### src/rtl/bp_update_sched.sv
// Branch-predictor table write scheduler: post-reset clear sweep, then an
// in-order FIFO of EX training records drained one per accepted write.
// Ports: clock/reset (async, active-low); ex_valid/ex_cond/ex_taken/ex_pc/
// ex_tg_pc two EX slots (bit 0 older); ex_stall to EX; upd_ready from the
// table port; upd_we/upd_clear/upd_idx/upd_pc/upd_tg_pc/upd_taken/upd_cond
// write request; init_busy to fetch; q_count occupancy; ovf_err sticky drop.
// Optional macro BP_UPD_COALESCE_EN: when both slots hit the same index,
// only the younger record is queued.
module bp_update_sched #(
    parameter int XLEN      = 32,
    parameter int BHT_IDX_W = 5,
    parameter int QDEPTH    = 4
) (
    input  logic                      clock,
    input  logic                      reset,
    input  logic [1:0]                ex_valid,
    input  logic [1:0]                ex_cond,
    input  logic [1:0]                ex_taken,
    input  logic [2*XLEN-1:0]         ex_pc,
    input  logic [2*XLEN-1:0]         ex_tg_pc,
    output logic                      ex_stall,
    input  logic                      upd_ready,
    output logic                      upd_we,
    output logic                      upd_clear,
    output logic [BHT_IDX_W-1:0]      upd_idx,
    output logic [XLEN-1:0]           upd_pc,
    output logic [XLEN-1:0]           upd_tg_pc,
    output logic                      upd_taken,
    output logic                      upd_cond,
    output logic                      init_busy,
    output logic [$clog2(QDEPTH):0]   q_count,
    output logic                      ovf_err
);

    localparam int PW = $clog2(QDEPTH);
    localparam int CW = PW + 1;
    localparam int IW = BHT_IDX_W;
    localparam logic [IW-1:0] SWEEP_LAST = '1;

    typedef enum logic {
        INIT,
        RUN
    } state_t;

    state_t state, state_nx;
    logic [IW-1:0] sweep, sweep_nx;

    logic [XLEN-1:0]   q_pc [QDEPTH];
    logic [XLEN-1:0]   q_tg [QDEPTH];
    logic [QDEPTH-1:0] q_taken;
    logic [QDEPTH-1:0] q_cond;
    logic [PW-1:0]     head, tail, tail1;
    logic [CW-1:0]     count, free;
    logic              ovf;

    logic [XLEN-1:0] pc0, pc1, tg0, tg1;
    logic            coal, first_s1, drop, pop;
    logic [1:0]      n_req, n_push;

    assign pc0 = ex_pc[XLEN-1:0];
    assign pc1 = ex_pc[2*XLEN-1:XLEN];
    assign tg0 = ex_tg_pc[XLEN-1:0];
    assign tg1 = ex_tg_pc[2*XLEN-1:XLEN];

    // Space is judged on the registered count only; a pop this cycle
    // does not make room for this cycle's enqueue.
    assign free  = CW'(QDEPTH) - count;
    assign tail1 = tail + PW'(1);
    assign pop   = (state == RUN) && (count != '0) && upd_ready;

    assign ex_stall = (free < CW'(2)) || !reset;
    assign q_count  = count;
    assign ovf_err  = ovf;

    always_comb begin
        coal = 1'b0;
`ifdef BP_UPD_COALESCE_EN
        coal = (ex_valid == 2'b11) &&
               (pc0[IW+1:2] == pc1[IW+1:2]);
`endif
        // The first queued record comes from slot 1 when slot 0 is
        // absent or has been folded into the younger record.
        first_s1 = coal || (ex_valid == 2'b10);
        if (coal) begin
            n_req = 2'd1;
        end else begin
            n_req = {1'b0, ex_valid[0]} + {1'b0, ex_valid[1]};
        end
        if (free >= CW'(n_req)) begin
            n_push = n_req;
        end else begin
            n_push = free[1:0];
        end
        drop = (n_push != n_req);
    end

    always_ff @(posedge clock or negedge reset) begin
        if (!reset) begin
            state <= INIT;
            sweep <= '0;
        end else begin
            state <= state_nx;
            sweep <= sweep_nx;
        end
    end

    always_comb begin
        state_nx  = state;
        sweep_nx  = sweep;
        upd_we    = 1'b0;
        upd_clear = 1'b0;
        upd_idx   = '0;
        upd_pc    = '0;
        upd_tg_pc = '0;
        upd_taken = 1'b0;
        upd_cond  = 1'b0;
        init_busy = 1'b1;
        unique case (state)
            INIT: begin
                upd_we    = reset;
                upd_clear = reset;
                upd_idx   = reset ? sweep : '0;
                if (upd_ready) begin
                    sweep_nx = sweep + IW'(1);
                    if (sweep == SWEEP_LAST) begin
                        state_nx = RUN;
                    end
                end
            end
            RUN: begin
                init_busy = 1'b0;
                if (count != '0) begin
                    upd_we    = 1'b1;
                    upd_idx   = q_pc[head][IW+1:2];
                    upd_pc    = q_pc[head];
                    upd_tg_pc = q_tg[head];
                    upd_taken = q_taken[head];
                    upd_cond  = q_cond[head];
                end
            end
            default: begin
                state_nx = INIT;
            end
        endcase
    end

    always_ff @(posedge clock or negedge reset) begin
        if (!reset) begin
            head  <= '0;
            tail  <= '0;
            count <= '0;
            ovf   <= 1'b0;
        end else begin
            if (pop) begin
                head <= head + PW'(1);
            end
            tail  <= tail + PW'(n_push);
            count <= count + CW'(n_push) - CW'(pop);
            ovf   <= ovf | drop;
        end
    end

    // Payload storage carries no reset; occupancy gates every read.
    always_ff @(posedge clock) begin
        if (reset && (n_push != 2'd0)) begin
            q_pc[tail]    <= first_s1 ? pc1 : pc0;
            q_tg[tail]    <= first_s1 ? tg1 : tg0;
            q_taken[tail] <= first_s1 ? ex_taken[1] : ex_taken[0];
            q_cond[tail]  <= first_s1 ? ex_cond[1] : ex_cond[0];
        end
        if (reset && (n_push == 2'd2)) begin
            q_pc[tail1]    <= pc1;
            q_tg[tail1]    <= tg1;
            q_taken[tail1] <= ex_taken[1];
            q_cond[tail1]  <= ex_cond[1];
        end
    end

endmodule

### config.mk
export PLATFORM = asap7
export DESIGN_NAME = bp_update_sched
export DESIGN_NICKNAME = d
export VERILOG_FILES = /design/src/rtl/bp_update_sched.sv
export SDC_FILE = /design/constraint.sdc
export NUM_CORES = 1
export LEC_CHECK = 0
export BUFFER_PORTS_ARGS = -buffer_cell BUFx2_ASAP7_75t_R
export CORE_ASPECT_RATIO = 1.4
export CORE_MARGIN = 1
export CORE_UTILIZATION = 45
export CORNER = WC
export CTS_CLUSTER_SIZE = 8
export DETAILED_ROUTE_END_ITERATION = 7
export HOLD_SLACK_MARGIN = 12.0
export PLACE_DENSITY = 0.71
export SETUP_SLACK_MARGIN = 2.0
export SLEW_MARGIN = 20
export SYNTH_ARGS = -nofsm -noshare
export SYNTH_HDL_FRONTEND = slang
export SYNTH_SLANG_ARGS = --single-unit
### constraint.sdc
# times in ps, capacitances in fF
create_clock -name clock -period 550 [get_ports clock]
set_input_delay 55 -clock clock [delete_from_list [all_inputs] [get_ports clock]]
set_output_delay 55 -clock clock [all_outputs]
set_load 3 [all_outputs]
### asap7_excerpts/config.mk
# Some lines of asap7/config.mk
# The design's config.mk overrides what is set with ?=.
export DONT_USE_CELLS          = *x1p*_ASAP7* *xp*_ASAP7*
export DONT_USE_CELLS          += SDF* ICG*
export PLACE_DENSITY ?= 0.60
export MIN_ROUTING_LAYER       ?= M2
export MIN_CLK_ROUTING_LAYER   ?= M4
export MAX_ROUTING_LAYER       ?= M7
### asap7_excerpts/tech.lef
# Some lines of asap7/lef/asap7_tech_1x_201209.lef
LAYER M1
  TYPE ROUTING ;
  DIRECTION VERTICAL ;
  PITCH 0.036 ;
  WIDTH 0.018 ;
END M1
LAYER M2
  TYPE ROUTING ;
  DIRECTION HORIZONTAL ;
  WIDTH 0.018 ;
  PITCH 0.045 0.036 ;
END M2
LAYER M3
  TYPE ROUTING ;
  DIRECTION VERTICAL ;
  PITCH 0.036 ;
  WIDTH 0.018 ;
END M3
LAYER M4
  TYPE ROUTING ;
  DIRECTION HORIZONTAL ;
  PITCH 0.048 ;
  WIDTH 0.024 ;
END M4
LAYER M5
  TYPE ROUTING ;
  DIRECTION VERTICAL ;
  PITCH 0.048 ;
  WIDTH 0.024 ;
END M5
LAYER M6
  TYPE ROUTING ;
  DIRECTION HORIZONTAL ;
  PITCH 0.064 ;
  WIDTH 0.032 ;
END M6
LAYER M7
  TYPE ROUTING ;
  DIRECTION VERTICAL ;
  PITCH 0.064 ;
  WIDTH 0.032 ;
  TYPE ROUTING ;
  DIRECTION VERTICAL ;
END M7
# Some lines of asap7/lef/asap7sc7p5t_28_R_1x_220121a.lef
SITE asap7sc7p5t
  CLASS CORE ;
  SIZE 0.054 BY 0.270 ;
END asap7sc7p5t
### asap7_excerpts/setRC.tcl
# Some lines of asap7/setRC.tcl
# Resistance in kohm and capacitance in fF, per um of wire. Final timing uses extracted values instead.
set_layer_rc -layer M2 -resistance 4.62311E-02 -capacitance 1.84542E-01
set_layer_rc -layer M3 -resistance 3.63251E-02 -capacitance 1.53955E-01
set_layer_rc -layer M4 -resistance 2.03083E-02 -capacitance 1.89434E-01
set_layer_rc -layer M5 -resistance 1.93005E-02 -capacitance 1.71593E-01
set_layer_rc -layer M6 -resistance 1.18619E-02 -capacitance 1.76146E-01
set_layer_rc -layer M7 -resistance 1.25311E-02 -capacitance 1.47030E-01
set_wire_rc -signal -resistance 3.23151E-02 -capacitance 1.73323E-01
set_wire_rc -clock -resistance 5.13971E-02 -capacitance 1.44549E-01
### asap7_excerpts/cells.lib
/* Parts of the Liberty data used for synthesis and timing (excerpt, values as in the source).
   Cells: for some kinds of gate, the type with the most total area after synthesis of the first
   run. It also covers part of the worst setup path after layout of the first run. Some of that
   path's arcs have their delay table, in full. The other tables are samples, cut to their first
   index points. Units and nominal conditions, the same in each file, are given once. Other cells,
   attributes and tables are omitted. */
/* asap7/lib/NLDM/asap7sc7p5t_AO_RVT_SS_nldm_211120.lib.gz */
library (asap7sc7p5t_AO_RVT_SS_nldm_211120) {
  delay_model : table_lookup;
  capacitive_load_unit (1,ff);
  leakage_power_unit : "1pW";
  time_unit : "1ps";
  voltage_unit : "1V";
  input_threshold_pct_fall : 50;
  input_threshold_pct_rise : 50;
  nom_temperature : 100;
  nom_voltage : 0.63;
  output_threshold_pct_fall : 50;
  output_threshold_pct_rise : 50;
  slew_lower_threshold_pct_fall : 10;
  slew_lower_threshold_pct_rise : 10;
  slew_upper_threshold_pct_fall : 90;
  slew_upper_threshold_pct_rise : 90;
  operating_conditions (PVT_0P63V_100C) {
    process : 1;
    temperature : 100;
    voltage : 0.63;
  }
  power_lut_template (power_template_7x7_x1) {
    variable_1 : input_transition_time;
    variable_2 : total_output_net_capacitance;
  }
  cell (AO32x1_ASAP7_75t_R) {
    area : 0.11664;
    leakage_power () {
      value : 1602.66;
    }
    pin (Y) {
      direction : output;
      function : "(A1 * A2 * A3) + (B1 * B2)";
      internal_power () {
        related_pin : "B2";
        when : "(!A1 * !A2 * !A3 * B1)";
        rise_power (power_template_7x7_x1) {
          index_1 ("5, 10, 20");
          index_2 ("0.72, 1.44");
          values ( \
            "0.0830788, 0.0856423", \
            "0.0816627, 0.0843329", \
            "0.0797376, 0.0821203" \
          );
        }
      }
    }
    pin (A1) {
      direction : input;
      capacitance : 0.466978;
    }
    pin (A2) {
      direction : input;
      capacitance : 0.382854;
    }
    pin (A3) {
      direction : input;
      capacitance : 0.431154;
    }
    pin (B1) {
      direction : input;
      capacitance : 0.415392;
    }
    pin (B2) {
      direction : input;
      capacitance : 0.373094;
    }
  }
}
/* asap7/lib/NLDM/asap7sc7p5t_OA_RVT_SS_nldm_211120.lib.gz */
library (asap7sc7p5t_OA_RVT_SS_nldm_211120) {
  cell (OA211x2_ASAP7_75t_R) {
    area : 0.11664;
    leakage_power () {
      value : 2244.72;
    }
    pin (Y) {
      direction : output;
      function : "(A1 * B * C) + (A2 * B * C)";
    }
    pin (A1) {
      direction : input;
      capacitance : 0.452518;
    }
    pin (A2) {
      direction : input;
      capacitance : 0.481403;
    }
    pin (B) {
      direction : input;
      capacitance : 0.364942;
    }
    pin (C) {
      direction : input;
      capacitance : 0.375156;
    }
  }
}
/* asap7/lib/NLDM/asap7sc7p5t_SEQ_RVT_SS_nldm_220123.lib */
library (asap7sc7p5t_SEQ_RVT_SS_nldm_220123) {
  lu_table_template (delay_template_7x7) {
    variable_1 : input_net_transition;
    variable_2 : total_output_net_capacitance;
  }
  power_lut_template (passive_power_template_7x1) {
    variable_1 : input_transition_time;
  }
  cell (DFFASRHQNx1_ASAP7_75t_R) {
    area : 0.37908;
    pin (QN) {
      direction : output;
      function : "IQN";
      timing () {
        related_pin : "CLK";
        timing_sense : non_unate;
        timing_type : rising_edge;
        cell_rise (delay_template_7x7) {
          index_1 ("5, 10, 20, 40, 80, 160, 320");
          index_2 ("0.72, 1.44, 2.88, 5.76, 11.52, 23.04, 46.08");
          values ( \
            "75.4111, 83.5419, 97.0244, 119.339, 158.132, 232.379, 380.235", \
            "77.2531, 85.3986, 98.8772, 121.191, 159.987, 234.236, 382.081", \
            "80.9714, 89.1247, 102.605, 124.919, 163.711, 237.961, 385.814", \
            "87.9139, 96.0466, 109.524, 131.846, 170.7, 245.036, 392.446", \
            "98.813, 106.946, 120.426, 142.748, 181.592, 255.913, 403.476", \
            "114.235, 122.371, 135.837, 158.144, 196.988, 271.286, 418.959", \
            "135.732, 143.872, 157.338, 179.663, 218.5, 292.651, 440.443" \
          );
        }
      }
    }
    pin (CLK) {
      direction : input;
      capacitance : 0.433982;
    }
    pin (D) {
      direction : input;
      capacitance : 0.527811;
    }
    pin (RESETN) {
      direction : input;
      capacitance : 0.704025;
    }
    pin (SETN) {
      direction : input;
      capacitance : 1.02641;
    }
    ff (IQN,IQNN) {
      clear : "!SETN";
      clocked_on : "CLK";
      next_state : "!D";
      preset : "!RESETN";
    }
  }
  cell (DFFHQNx1_ASAP7_75t_R) {
    area : 0.2916;
    leakage_power () {
      value : 3148.24;
    }
    pin (QN) {
      direction : output;
      function : "IQN";
    }
    pin (CLK) {
      direction : input;
      capacitance : 0.446638;
      internal_power () {
        when : "(!D * !QN)";
        fall_power (passive_power_template_7x1) {
          index_1 ("5, 10, 20");
          values ( \
            "0.451302, 0.449199, 0.445102" \
          );
        }
      }
    }
    pin (D) {
      direction : input;
      capacitance : 0.524726;
    }
    ff (IQN,IQNN) {
      clocked_on : "CLK";
      next_state : "!D";
    }
  }
}
/* asap7/lib/NLDM/asap7sc7p5t_SIMPLE_RVT_SS_nldm_211120.lib.gz */
library (asap7sc7p5t_SIMPLE_RVT_SS_nldm_211120) {
  lu_table_template (delay_template_7x7_x1) {
    variable_1 : input_net_transition;
    variable_2 : total_output_net_capacitance;
  }
  cell (NAND2x1_ASAP7_75t_R) {
    area : 0.08748;
    pin (Y) {
      direction : output;
      function : "(!A) + (!B)";
      timing () {
        related_pin : "B";
        timing_sense : negative_unate;
        timing_type : combinational;
        cell_fall (delay_template_7x7_x1) {
          index_1 ("5, 10, 20, 40, 80, 160, 320");
          index_2 ("0.72, 1.44, 2.88, 5.76, 11.52, 23.04, 46.08");
          values ( \
            "9.04854, 12.295, 18.7377, 31.3295, 56.5121, 106.926, 207.685", \
            "10.6959, 13.9157, 20.2713, 32.9274, 58.1465, 108.504, 209.284", \
            "13.6523, 17.3212, 23.6727, 36.3268, 61.5266, 111.892, 212.49", \
            "17.6222, 22.6604, 30.5918, 43.5317, 68.4885, 118.522, 219.377", \
            "22.5577, 29.4689, 40.4363, 56.6554, 82.4762, 132.469, 232.882", \
            "28.3729, 38.0318, 53.0942, 75.6394, 108.877, 159.779, 261.03", \
            "34.65, 47.8183, 68.7592, 99.8869, 144.873, 213.552, 318.866" \
          );
        }
      }
    }
    pin (A) {
      direction : input;
      capacitance : 0.924899;
    }
    pin (B) {
      direction : input;
      capacitance : 0.924444;
    }
  }
}
# --- The excerpt's cells in the synthesized netlist of the first run ---
synth_cell_usage:
  columns: ["cell_type", "count", "total_area_um2"]
  rows:
  - ["DFFHQNx1", 264, 76.982]
  - ["AO32x1", 191, 22.278]
  - ["OA211x2", 136, 15.863]
  - ["NAND2x1", 142, 12.422]
  - ["DFFASRHQNx1", 14, 5.307]
  - ["other types (28)", 937, 81.313]
  - ["all cells", 1684, 214.166]

# --- Cell delays on the worst setup path of the routed design of the first run ---
# Extracted parasitics: loads include the wires, and delays are computed at the effective capacitance, not at the whole load.
layout_path_start:
  path_type: "register to output"
  launch_clock_arrival_ps: 128.9
layout_arcs:
  columns: ["cell_type", "pins", "edge_in_out", "wire_delay_in_ps", "input_transition_ps", "fanout", "load_cap_fF", "arc_delay_ps"]
  rows:
  - ["DFFASRHQNx1", "CLK->QN", "rise->rise", 0.0, 15.1, 1, 1.16, 84.1]
  - ["BUFx6f", "A->Y", "rise->rise", 0.1, 36.6, 4, 8.84, 38.5]
  - ["BUFx12f", "A->Y", "rise->rise", 1.0, 28.6, 14, 21.81, 35.1]
  - ["BUFx10", "A->Y", "rise->rise", 8.9, 46.3, 12, 13.60, 48.1]
  - ["NAND2x1", "B->Y", "rise->fall", 2.6, 31.1, 1, 0.47, 14.3]
  - ["OA211x2", "B->Y", "fall->fall", 0.0, 14.5, 1, 1.01, 54.0]
  - ["OA21x2", "A1->Y", "fall->fall", 0.1, 21.8, 1, 0.88, 38.2]
  - ["BUFx2", "A->Y", "fall->fall", 0.1, 14.7, 1, 3.25, 36.5]
layout_path_end:
  t_arrival_ps: 490.8
  t_required_ps: 495.0
  setup_slack_ps: 4.2

==> results.py, run 1 <==
metrics = {
    "timing": {
        "hold_viol": 0,
        "worstMarginPinSlew_ps": 167,
        "fin_crit_ps": 546,
        "skew_ps": 11.8,
        "maxSlewHeadroom_pct": 47.7,
        "max_freq_ghz": 1.83,
        "fin_crit_sh_pct": 99.2,
        "finalSetupViolCount": 0,
        "finalMaxSlewViolations": 0,
        "holdWs_ps": 16.4,
        "rsz0062_at_grt": "true",
    },
    "detailed_routing": {
        "finalWirelength_mm": 6.17,
        "wl_per_cell_um": 2.64,
        "vias": 18900,
        "first_iter_violations": 480,
        "dr_wl_m4_um": 795,
        "drt-m2-wl_mm": 1.96,
        "wl_m3_mm": 3.19,
        "first_pass_iters": 4,
        "vias_per_cell": 8.06,
        "drc": 0,
        "postRouteAntennaNets": 0,
    },
    "pwr": {
        "pwr-share-seq_pct": 29.5,
        "p_switching_mw": 1.13,
        "power_frac_comb_pct": 53.1,
        "power_leakage_nw": 3040,
        "peakVddDrop_mv": 4.97,
        "intPower_mw": 2.24,
        "p_sw_share_pct": 33.5,
        "cellPowerDensity_nw_per_um2": 12600,
        "clkPwrFrac_pct": 17.4,
    },
    "finish": {
        "multiInputGateArea_sq_um": 106,
        "final_util_pct": 57.0,
        "drive_gt1_share_pct": 42.7,
        "diodes": 0,
        "mostFrequentLayoutCell": "BUFx2",
        "areaGrowthSynthToFinish_pct": 25.3,
        "fill_cells": 2287,
        "most-common-layout-cells": "482 x BUFx2, 282 x INVx1, 264 x DFFHQNx1, 191 x AO32x1, 141 x NAND2x1",
        "register_area_sq_um": 82.3,
        "nNetsFinal": 2282,
    },
    "global_route": {
        "grt_use_m2_pct": 26.7,
        "grt_pass1_wl_mm": 9.12,
        "grt_pass1_vias": 17400,
        "grt_usage_pct": 12.6,
        "grt_overflow": 0,
        "grt_max_degree": 68,
        "grt.busiest_layer": "M3",
        "grt_util_m4_pct": 2.86,
        "use_m3_pct": 28.1,
    },
    "logic_synthesis": {
        "syn_area_sq_um": 214,
        "synth_xor_area_share_pct": 0.974,
        "syn_avg_cell_area_sq_um": 0.127,
        "synthSimpleGateAreaFrac_pct": 7.84,
        "synthAdderAreaFrac_pct": 0.0953,
        "ys_types": 33,
        "synth_compound_area_share_pct": 40.5,
        "synth-main-ff-cell": "DFFHQNx1",
        "yosysWarnings": 1,
        "async_reset_ff_share_pct": 5.04,
        "ys_ff_latch": 278,
        "netlist_instances": 1684,
        "yosysSeqAreaShare_pct": 38.4,
        "synth_comb_area_leader": "compound AO/OA/AOI/OAI gates",
    },
    "critical_path": {
        "endpoint_kind": "output port",
        "required_ps": 495,
        "crit_type": "reg2out",
        "path_max_fanout": 14,
        "critPathLaunchType": "register",
        "critPathArrivalTime_ps": 491,
    },
    "clock_network": {
        "cts-root-buf": "BUFx8",
        "htree_levels": 2,
        "path_clk_slew_ps": 15,
        "clock_path_buffers": 3,
        "cts_inserted_buffers": 40,
        "cts_sinks": 278,
        "cts_tree": "built",
        "clk_latency_ps": 130,
    },
    "floorplan": {
        "num_rows": 95,
        "dieArea_sq_um": 568,
        "die_h_um": 27.8,
        "fp.coreArea_sq_um": 471,
        "num_io_pins": 216,
        "initial_utilization_pct": 45.5,
        "die_w_um": 20.4,
    },
    "job": {
        "cap_violations": 0,
    },
    "placed_design": {
        "dp_hpwl_mm": 3.58,
        "portBuffers": 215,
        "gp_congestion": 0.550,
    },
    "min_path": {
        "min_path_type": "in2reg",
    },
    "outcome": {
        "outcome": "completed",
    },
}
==> sequential cells by signal, indices dropped and copies added (netlist names) <==
signal / flops
head: 2
ovf_err: 1
q_cond: 4
q_count: 3
q_pc: 128
q_taken: 4
q_tg: 128
state: 1
sweep: 5
tail: 2
==> layer usage <==
metal	share of wire [%]	vias to the layer above
M1	-	6963
M2	32	10100
M3	52	1595
M4	13	219
M5	3.6	0
M6	0	0
M7	0	-
==> critical path: stages, from the launching register on <==
cell and delay [ps]:
DFFASRHQNx1 84, BUFx6f 39, BUFx12f 35, BUFx10 48, NAND2x1 14, OA211x2 54
OA21x2 38, BUFx2 37
==> kinds of logic (layout without fill, tap and decap cells) <==
group	Yosys count	count (layout)
adders and majority gates	1	1
and+or+nand+nor	189	189
buffers and inverters	457	908
other	1	14
DFF	278	278
xor gates and xnor gates	13	13
AOI/OAI and AO/OA	745	745
==> power groups by stage <==
stage	combinational [mW]	clock (mW)	sequential, mW
2_1_floorplan	1.27	0	0.995
3_3_place_gp	1.52	0	1.01
3_5_place_dp	1.54	0	1.01
4_1_cts	1.68	0.587	0.995
5_1_grt	1.86	0.606	1.01
6_report	1.79	0.586	0.996
==> metrics by stage <==
step | std cells | area (sq um) | setup TNS, ps | total power, mW | setup slack [ps]
final | 2338 | 268 | 0 | 3.37 | 4.16
after floorplan | 1697 | 215 | 0 | 2.27 | 37.2
after detailed placement | 1988 | 228 | 0 | 2.55 | 33.9
after CTS | 2319 | 264 | -2.12 | 3.26 | -1.08
after global routing | 2338 | 268 | -116 | 3.48 | -9.58
after global placement | 1988 | 228 | 0 | 2.53 | 39.8
==> layout make-up <==
cell class / count / area share [%]
tie cells: 14 / 0.228
repair buffers: 575 / 18.1
multi-input cells: 948 / 39.4
inverters: 287 / 4.73
flip-flops and latches: 278 / 30.7
well taps: 190 / 2.06
clock inverters: 2 / 0.109
clock buffers: 44 / 4.73
==> synthesized netlist by cell type (5+ instances only) <==
master       number  area [sq um]
AND2x2           10         0.875
OA21x2           70          7.14
OR4x1             5         0.510
AO32x1          191          22.3
AO22x2           52          7.58
AO22x1          112          14.7
BUFx6f            5         0.729
INVx1           284          12.4
NOR2x1            5         0.437
AO21x1           84          7.35
NAND2x1         142          12.4
XNOR2x2          12          1.92
OAI21x1           6         0.700
BUFx2           127          9.26
OA211x2         136          15.9
AND3x1            8         0.700
DFFHQNx1        264          77.0
DFFASRHQNx1      14          5.31
OR2x2             6         0.525
BUFx3            31          2.71
BUFx4f            7         0.816
AOI21x1          92          10.7
OR3x1             9         0.787
==> worst paths after layout <==
check,depth (start not counted),startpoint,end,slack (ps)
setup reg to reg,8,q_count[2],q_tg[0][9],9
hold / removal,4,ex_tg_pc[31],q_tg[1][31],16
hold reg to reg,2,q_tg[1][30],q_tg[1][30],105
max in group asynchronous,6,reset,head[0],436
min in group asynchronous,5,reset,tail[0],22
setup / recovery,7,head[0],upd_pc[27],4
==> repair_timing <==
item / CTS / global route
resized for setup: 48 / 91
cloned: 3 / 8
pin swaps: 1 / 6
endpoints found under the hold margin: 283 / 3
setup buffers: 5 / 8
hold buffers: 277 / 3
setup endpoints to repair: 72 / 98
(Power assumes the default switching activity.)
==> inputs of run 2 (changes only) <==
--- a/config.mk
+++ b/config.mk
@@ -13,6 +13,7 @@
 export CTS_CLUSTER_SIZE = 8
 export DETAILED_ROUTE_END_ITERATION = 7
 export HOLD_SLACK_MARGIN = 12.0
+export MAX_ROUTING_LAYER = M5
 export PLACE_DENSITY = 0.71
 export SETUP_SLACK_MARGIN = 2.0
 export SLEW_MARGIN = 20
==> run 2 against run 1 <==
Effect of this change:
- the flow now finishes with violations (setup timing)
- maximum frequency down 1.2%
- non-clock buffer count fell by 14
- clock power fell by 1%
- via count up 0.43%
- sequential power about the same
- largest power group unchanged
==> results.py, run 2 (synthesis results as in run 1) <==
metrics = {
    "placed_design": {
        "post_dp_cell_area_sq_um": 228,
        "portBuffers": 215,
        "dpl_worst_slack_ps": 34.2,
        "dp_hpwl_mm": 3.61,
        "gp_congestion": 0.592,
        "dp_cells": 1987,
    },
    "floorplan": {
        "die_h_um": 27.8,
        "num_io_pins": 216,
        "initial_utilization_pct": 45.5,
        "die_w_um": 20.4,
        "fp.coreArea_sq_um": 471,
        "dieArea_sq_um": 568,
        "num_rows": 95,
    },
    "outcome": {
        "outcome": "finished with violations",
        "violations": "setup timing",
    },
    "detailed_routing": {
        "vias": 18900,
        "first_iter_violations": 448,
        "vias_per_cell": 8.15,
        "dr_wl_m4_um": 740,
        "postRouteAntennaNets": 0,
        "wl_per_cell_um": 2.66,
        "finalWirelength_mm": 6.19,
        "first_pass_iters": 4,
        "drt-m2-wl_mm": 1.99,
        "drc": 0,
        "wl_m3_mm": 3.25,
    },
    "clock_network": {
        "clk_latency_ps": 126,
        "cts_inserted_buffers": 40,
        "path_clk_slew_ps": 15,
        "cts_tree": "built",
        "cts_sinks": 278,
        "htree_levels": 2,
        "clock_path_buffers": 3,
        "cts-root-buf": "BUFx8",
    },
    "min_path": {
        "min_from": "ex_pc[40]",
        "whs_endpoint": "q_pc[1][8]",
        "hold-path-cell-count": 4,
        "min_path_type": "in2reg",
    },
    "timing": {
        "finalMaxSlewViolations": 0,
        "skew_ps": 10.9,
        "worstMarginPinSlew_ps": 195,
        "fin_crit_sh_pct": 100,
        "finalSetupViolCount": 3,
        "setup_ws_ps": -2.64,
        "holdWs_ps": 17.1,
        "max_freq_ghz": 1.81,
        "maxSlewHeadroom_pct": 39.2,
        "fin_setup_tns_ps": -3.90,
        "hold_viol": 0,
        "rsz0062_at_grt": "true",
        "fin_crit_ps": 553,
    },
    "pwr": {
        "peakVddDrop_mv": 3.49,
        "intPower_mw": 2.19,
        "power.total_mw": 3.31,
        "p_switching_mw": 1.12,
        "clkPwrFrac_pct": 17.5,
        "cellPowerDensity_nw_per_um2": 12400,
        "p_sw_share_pct": 33.7,
        "pwr-share-seq_pct": 30.1,
        "power_leakage_nw": 2980,
        "power_frac_comb_pct": 52.4,
    },
    "global_route": {
        "grt_usage_pct": 16.6,
        "grt_pass1_vias": 17800,
        "grt_overflow": 0,
        "grt_pass1_wl_mm": 9.23,
        "grt_max_degree": 68,
    },
    "finish": {
        "register_area_sq_um": 82.3,
        "diodes": 0,
        "areaGrowthSynthToFinish_pct": 24.0,
        "top_regs": "q_pc (128), q_tg (128), sweep (5)",
        "most-common-layout-cells": "504 x BUFx2, 283 x INVx1, 264 x DFFHQNx1, 191 x AO32x1, 142 x NAND2x1",
        "nNetsFinal": 2269,
        "mostFrequentLayoutCell": "BUFx2",
        "final_util_pct": 56.4,
        "drive_gt1_share_pct": 42.2,
        "finalInstanceArea_sq_um": 266,
        "multiInputGateArea_sq_um": 106,
        "fill_cells": 2320,
        "instances_no_fill": 2324,
    },
    "critical_path": {
        "critPathLaunchType": "register",
        "required_ps": 495,
        "reg2reg_depth": 8,
        "path_max_fanout": 26,
        "rr_endpoint": "q_tg[3][8]",
        "endpoint_kind": "output port",
        "r2r_start": "q_count[2]",
        "rrSetupSlack_ps": 10,
        "critPathArrivalTime_ps": 498,
        "crit_type": "reg2out",
    },
    "job": {
        "cap_violations": 0,
    },
}
## run 2: power groups by stage
stage               registers [mW]  logic, mW  clock network, mW
floorplan                    0.995       1.27                  0
global placement              1.01       1.52                  0
detailed placement            1.01       1.54                  0
CTS                          0.995       1.67              0.579
global route                  1.01       1.80              0.597
finish                       0.996       1.73              0.578
## run 2: cell type report
class                           instances  area share [%]
Sequential cell                       278            31.0
Tie cell                               14           0.231
Tap cell                              190            2.09
Timing Repair Buffer                  561            17.3
Timing Repair inverter                  1          0.0329
Multi-Input combinational cell        948            39.8
Inverter                              287            4.77
Clock buffer                           45            4.80
## run 2: how the worst max path moves through the flow
stage / from / endpoint / slack, ps / depth (start not counted)
final: head[0] / upd_pc[15] / -3 / 7
after global routing: head[0] / upd_pc[15] / -13 / 7
after CTS: head[0] / upd_tg_pc[2] / -2 / 7
after detailed placement: q_count[0] / q_count[2] / 34 / 8
after global placement: q_count[0] / q_count[2] / 39 / 8
after floorplan: q_count[0] / q_count[2] / 37 / 8
## run 2: worst max-delay path, stage by stage, from the launching register on
cell and delay, ps:
DFFASRHQNx1 84, BUFx6f 35, BUFx10 43, BUFx12f 43, NAND2x1 17, OA211x2 55, OA21x2 38, BUFx2 37
## run 2: metal layers
layer	vias up	share of wire [%]	track usage [%]
M1	6936	-	-
M2	10300	32	27.0
M3	1525	53	28.9
M4	194	12	2.46
M5	0	3.5	2.97
M6	0	0	-
M7	-	0	-
## run 2: repair_timing
item,in CTS,in global routing
hold buffers,271,2
resized for setup,47,34
pin swaps,1,2
endpoints found under the hold margin,283,3
endpoints found under the setup margin,72,85
gates cloned,4,5
setup buffers,7,3
==> inputs of run 3 (changes only) <==
--- a/config.mk
+++ b/config.mk
@@ -5,6 +5,7 @@
 export SDC_FILE = /design/constraint.sdc
 export NUM_CORES = 1
 export LEC_CHECK = 0
+export ABC_AREA = 1
 export BUFFER_PORTS_ARGS = -buffer_cell BUFx2_ASAP7_75t_R
 export CORE_ASPECT_RATIO = 1.4
 export CORE_MARGIN = 1
@@ -14,9 +15,8 @@
 export DETAILED_ROUTE_END_ITERATION = 7
 export HOLD_SLACK_MARGIN = 12.0
 export MAX_ROUTING_LAYER = M5
-export PLACE_DENSITY = 0.71
+export PLACE_DENSITY = 0.7
 export SETUP_SLACK_MARGIN = 2.0
-export SLEW_MARGIN = 20
 export SYNTH_ARGS = -nofsm -noshare
 export SYNTH_HDL_FRONTEND = slang
 export SYNTH_SLANG_ARGS = --single-unit
==> run 3 against run 2 <==
Effect of this change:
- the run still ends with setup timing unresolved
- final cell count rose by 39%
- clock skew rose by 2.3 ps
- flip-flop and latch count did not move
- synthesized cell count rose by 63%
- area after synthesis rose by 73%
- via count rose by 41%
- critical path depth rose by 1
- critical path type is now reg2reg
- largest cell class unchanged
- highest routed layer unchanged
==> results.py, run 3 <==
metrics = {
    "outcome": {
        "outcome": "finished with violations",
        "violations": "setup timing",
    },
    "critical_path": {
        "endpoint_kind": "register",
        "path_max_fanout": 40,
        "critPathLaunchType": "register",
        "slowest_stage": "DFFASRHQNx1",
        "required_ps": 669,
        "r2r_start": "q_count[0]",
        "cp_num_buf_inv": 3,
        "crit_chain": "BUFx6f -> BUFx12f -> AO32x1 -> NOR2x1 -> NAND2x1 -> BUFx10 -> NAND3x1 -> NAND2x2",
        "crit_path_start": "q_count[0]",
        "path_delay_family": "simple AND/OR/NAND/NOR gates",
        "critPathArrivalTime_ps": 696,
        "crit_type": "reg2reg",
        "max_stage_delay_ps": 97,
    },
    "timing": {
        "worstMarginPinSlew_ps": 267,
        "hold_viol": 0,
        "finalMaxSlewViolations": 0,
        "finalSetupViolCount": 227,
        "rsz0062_at_grt": "true",
        "fin_crit_sh_pct": 105,
        "maxSlewHeadroom_pct": 16.7,
        "setup_ws_ps": -27.0,
        "max_freq_ghz": 1.73,
        "skew_ps": 13.2,
        "fin_crit_ps": 577,
    },
    "clock_network": {
        "clock_path_buffers": 3,
        "clk_latency_ps": 136,
        "cts_tree": "built",
        "cts_sinks": 278,
        "path_clk_slew_ps": 16,
        "cts-root-buf": "BUFx8",
        "htree_levels": 2,
        "cts_inserted_buffers": 40,
    },
    "finish": {
        "most-common-layout-cells": "338 x INVx1, 320 x AOI21x1, 272 x OAI21x1, 264 x DFFHQNx1, 263 x NOR3x1",
        "final_util_pct": 51.5,
        "areaGrowthSynthToFinish_pct": 13.5,
        "mostFrequentLayoutCell": "INVx1",
        "instances_no_fill": 3233,
        "drive_gt1_share_pct": 32.6,
        "diodes": 0,
        "top_regs": "q_pc (128), q_tg (128), sweep (5)",
        "nNetsFinal": 3114,
    },
    "placed_design": {
        "dp_cells": 3087,
        "dp_hpwl_mm": 6.23,
        "gp_congestion": 0.616,
        "portBuffers": 215,
    },
    "global_route": {
        "grt_overflow": 0,
        "grt_max_degree": 65,
        "grt_pass1_wl_mm": 14.6,
        "grt_pass1_vias": 24700,
        "grt_usage_pct": 16.1,
    },
    "detailed_routing": {
        "first_pass_iters": 4,
        "first_iter_violations": 360,
        "wl_per_cell_um": 3.14,
        "drc": 0,
        "postRouteAntennaNets": 0,
        "finalWirelength_mm": 10.1,
        "vias_per_cell": 8.23,
        "vias": 26600,
    },
    "logic_synthesis": {
        "synth_common_cells": "345 x INVx1, 320 x AOI21x1, 272 x OAI21x1, 264 x DFFHQNx1, 264 x NOR3x1",
        "yosysWarnings": 1,
        "synth_top_area_cell": "DFFHQNx1",
        "ys_types": 32,
        "synth-main-ff-cell": "DFFHQNx1",
        "synth_area_leaders": "DFFHQNx1 21%, NOR3x1 11%, NAND2x2 10%, AOI21x1 10%, NAND3x1 8.5%",
        "ys_ff_latch": 278,
        "yosysSeqAreaShare_pct": 22.1,
        "post-synth-top-count-cell": "INVx1",
        "async_reset_ff_share_pct": 5.04,
        "syn_avg_cell_area_sq_um": 0.135,
        "netlist_instances": 2746,
        "yosysTopAreaCellShare_pct": 20.7,
        "syn_area_sq_um": 372,
    },
    "floorplan": {
        "initial_utilization_pct": 45.4,
        "die_w_um": 26.3,
        "num_io_pins": 216,
        "dieArea_sq_um": 946,
        "die_h_um": 36.0,
        "fp.coreArea_sq_um": 818,
        "num_rows": 125,
    },
    "pwr": {
        "peakVddDrop_mv": 6.35,
        "cellPowerDensity_nw_per_um2": 10200,
        "power_leakage_nw": 4770,
    },
    "min_path": {
        "min_path_type": "in2reg",
        "min_from": "upd_ready",
    },
    "job": {
        "cap_violations": 0,
    },
}
run 3: changes by cell type after synthesis, moves of 61 or more:
cell     previous run  this run
AO22x1            112         0
AO32x1            191         1
AO21x1             84       253
NAND2x2             2       260
OAI21x1             6       272
NAND3x1             0       198
OA211x2           136         0
AOI21x1            92       320
NAND3x2             0        61
NOR3x1              0       264
INVx1             284       345
run 3: worst paths after layout:
| kind | to | slack (ps) | cells after the start |
|---|---|---|---|
| setup / recovery | q_tg[3][24] | -27 | 8 |
| hold / removal | head[1] | 19 | 4 |
| setup reg to reg | q_tg[3][24] | -27 | 8 |
| hold reg to reg | q_cond[3] | 76 | 1 |
| max in group asynchronous | ovf_err | 451 | 6 |
| min in group asynchronous | head[1] | 36 | 5 |
run 3: cells by family (layout without fill, tap and decap cells):
| group | Yosys count | in the layout | share of synthesized area (%) |
|---|---|---|---|
| AOI/OAI and AO/OA | 938 | 938 | 27.1 |
| xor gates and xnor gates | 12 | 12 | 0.518 |
| adders and majority gates | 1 | 1 | 0.0549 |
| buffers and inverters | 613 | 837 | 12.4 |
| DFF | 278 | 278 | 22.1 |
| other | 1 | 14 | 0.0118 |
| and+or+nand+nor | 903 | 903 | 37.8 |
run 3: metal layers:
metal  up-vias  global-route usage (%)  routed length (um)
M2       15000                    26.9                3430
M4         245                    2.23                1020
M5           0                    2.46                 273
M7           -                       -                   0
M6           0                       -                   0
M1        9449                       -                   -
M3        1874                    27.7                5410
run 3: metrics by stage:
stage          hold slack [ps]  TNS, ps  cell area (sq um)  power (mW)  setup WS, ps
2_1_floorplan             26.8        0                372        3.05          24.7
3_3_place_gp              74.6     -270                378        3.39         -7.23
3_5_place_dp              75.5    -1205                378        3.42         -16.1
4_1_cts                   16.9    -1713                410        4.20         -15.8
5_1_grt                   17.1    -6412                422        4.41         -34.2
6_report                  19.3    -1371                422        4.29         -27.0
run 3: power by group:
group	switching, mW	leakage [nW]	internal, mW
Combinational	1.60	3670	1.09
Clock	0.220	283	0.385
Sequential	0.114	812	0.882
run 3: worst reg2reg max path, stage delays in order (launching register included):
cell         delay, ps
DFFASRHQNx1         97
BUFx6f              40
BUFx12f             29
AO32x1              53
NOR2x1              49
NAND2x1             54
BUFx10              75
NAND3x1            143
NAND2x2             21
run 3: layout make-up:
class                           count  area [sq um]
Clock buffer                       47          12.9
Clock inverter                      2         0.292
Fill cell                        3708           397
Inverter                          349          16.0
Multi-Input combinational cell   1854           249
Sequential cell                   278          82.3
Tap cell                          250          7.29
Tie cell                           14         0.612
Timing Repair Buffer              438          53.7
Timing Repair inverter              1        0.0875
run 3: repair_timing:
action / in CTS / in global routing
resized for setup: 327 / 111
endpoints found under the setup margin: 316 / 335
pin swaps: 62 / 72
hold buffers: 6 / 0
setup buffers: 38 / 11
endpoints found under the hold margin: 18 / 0
cloned: 22 / 21
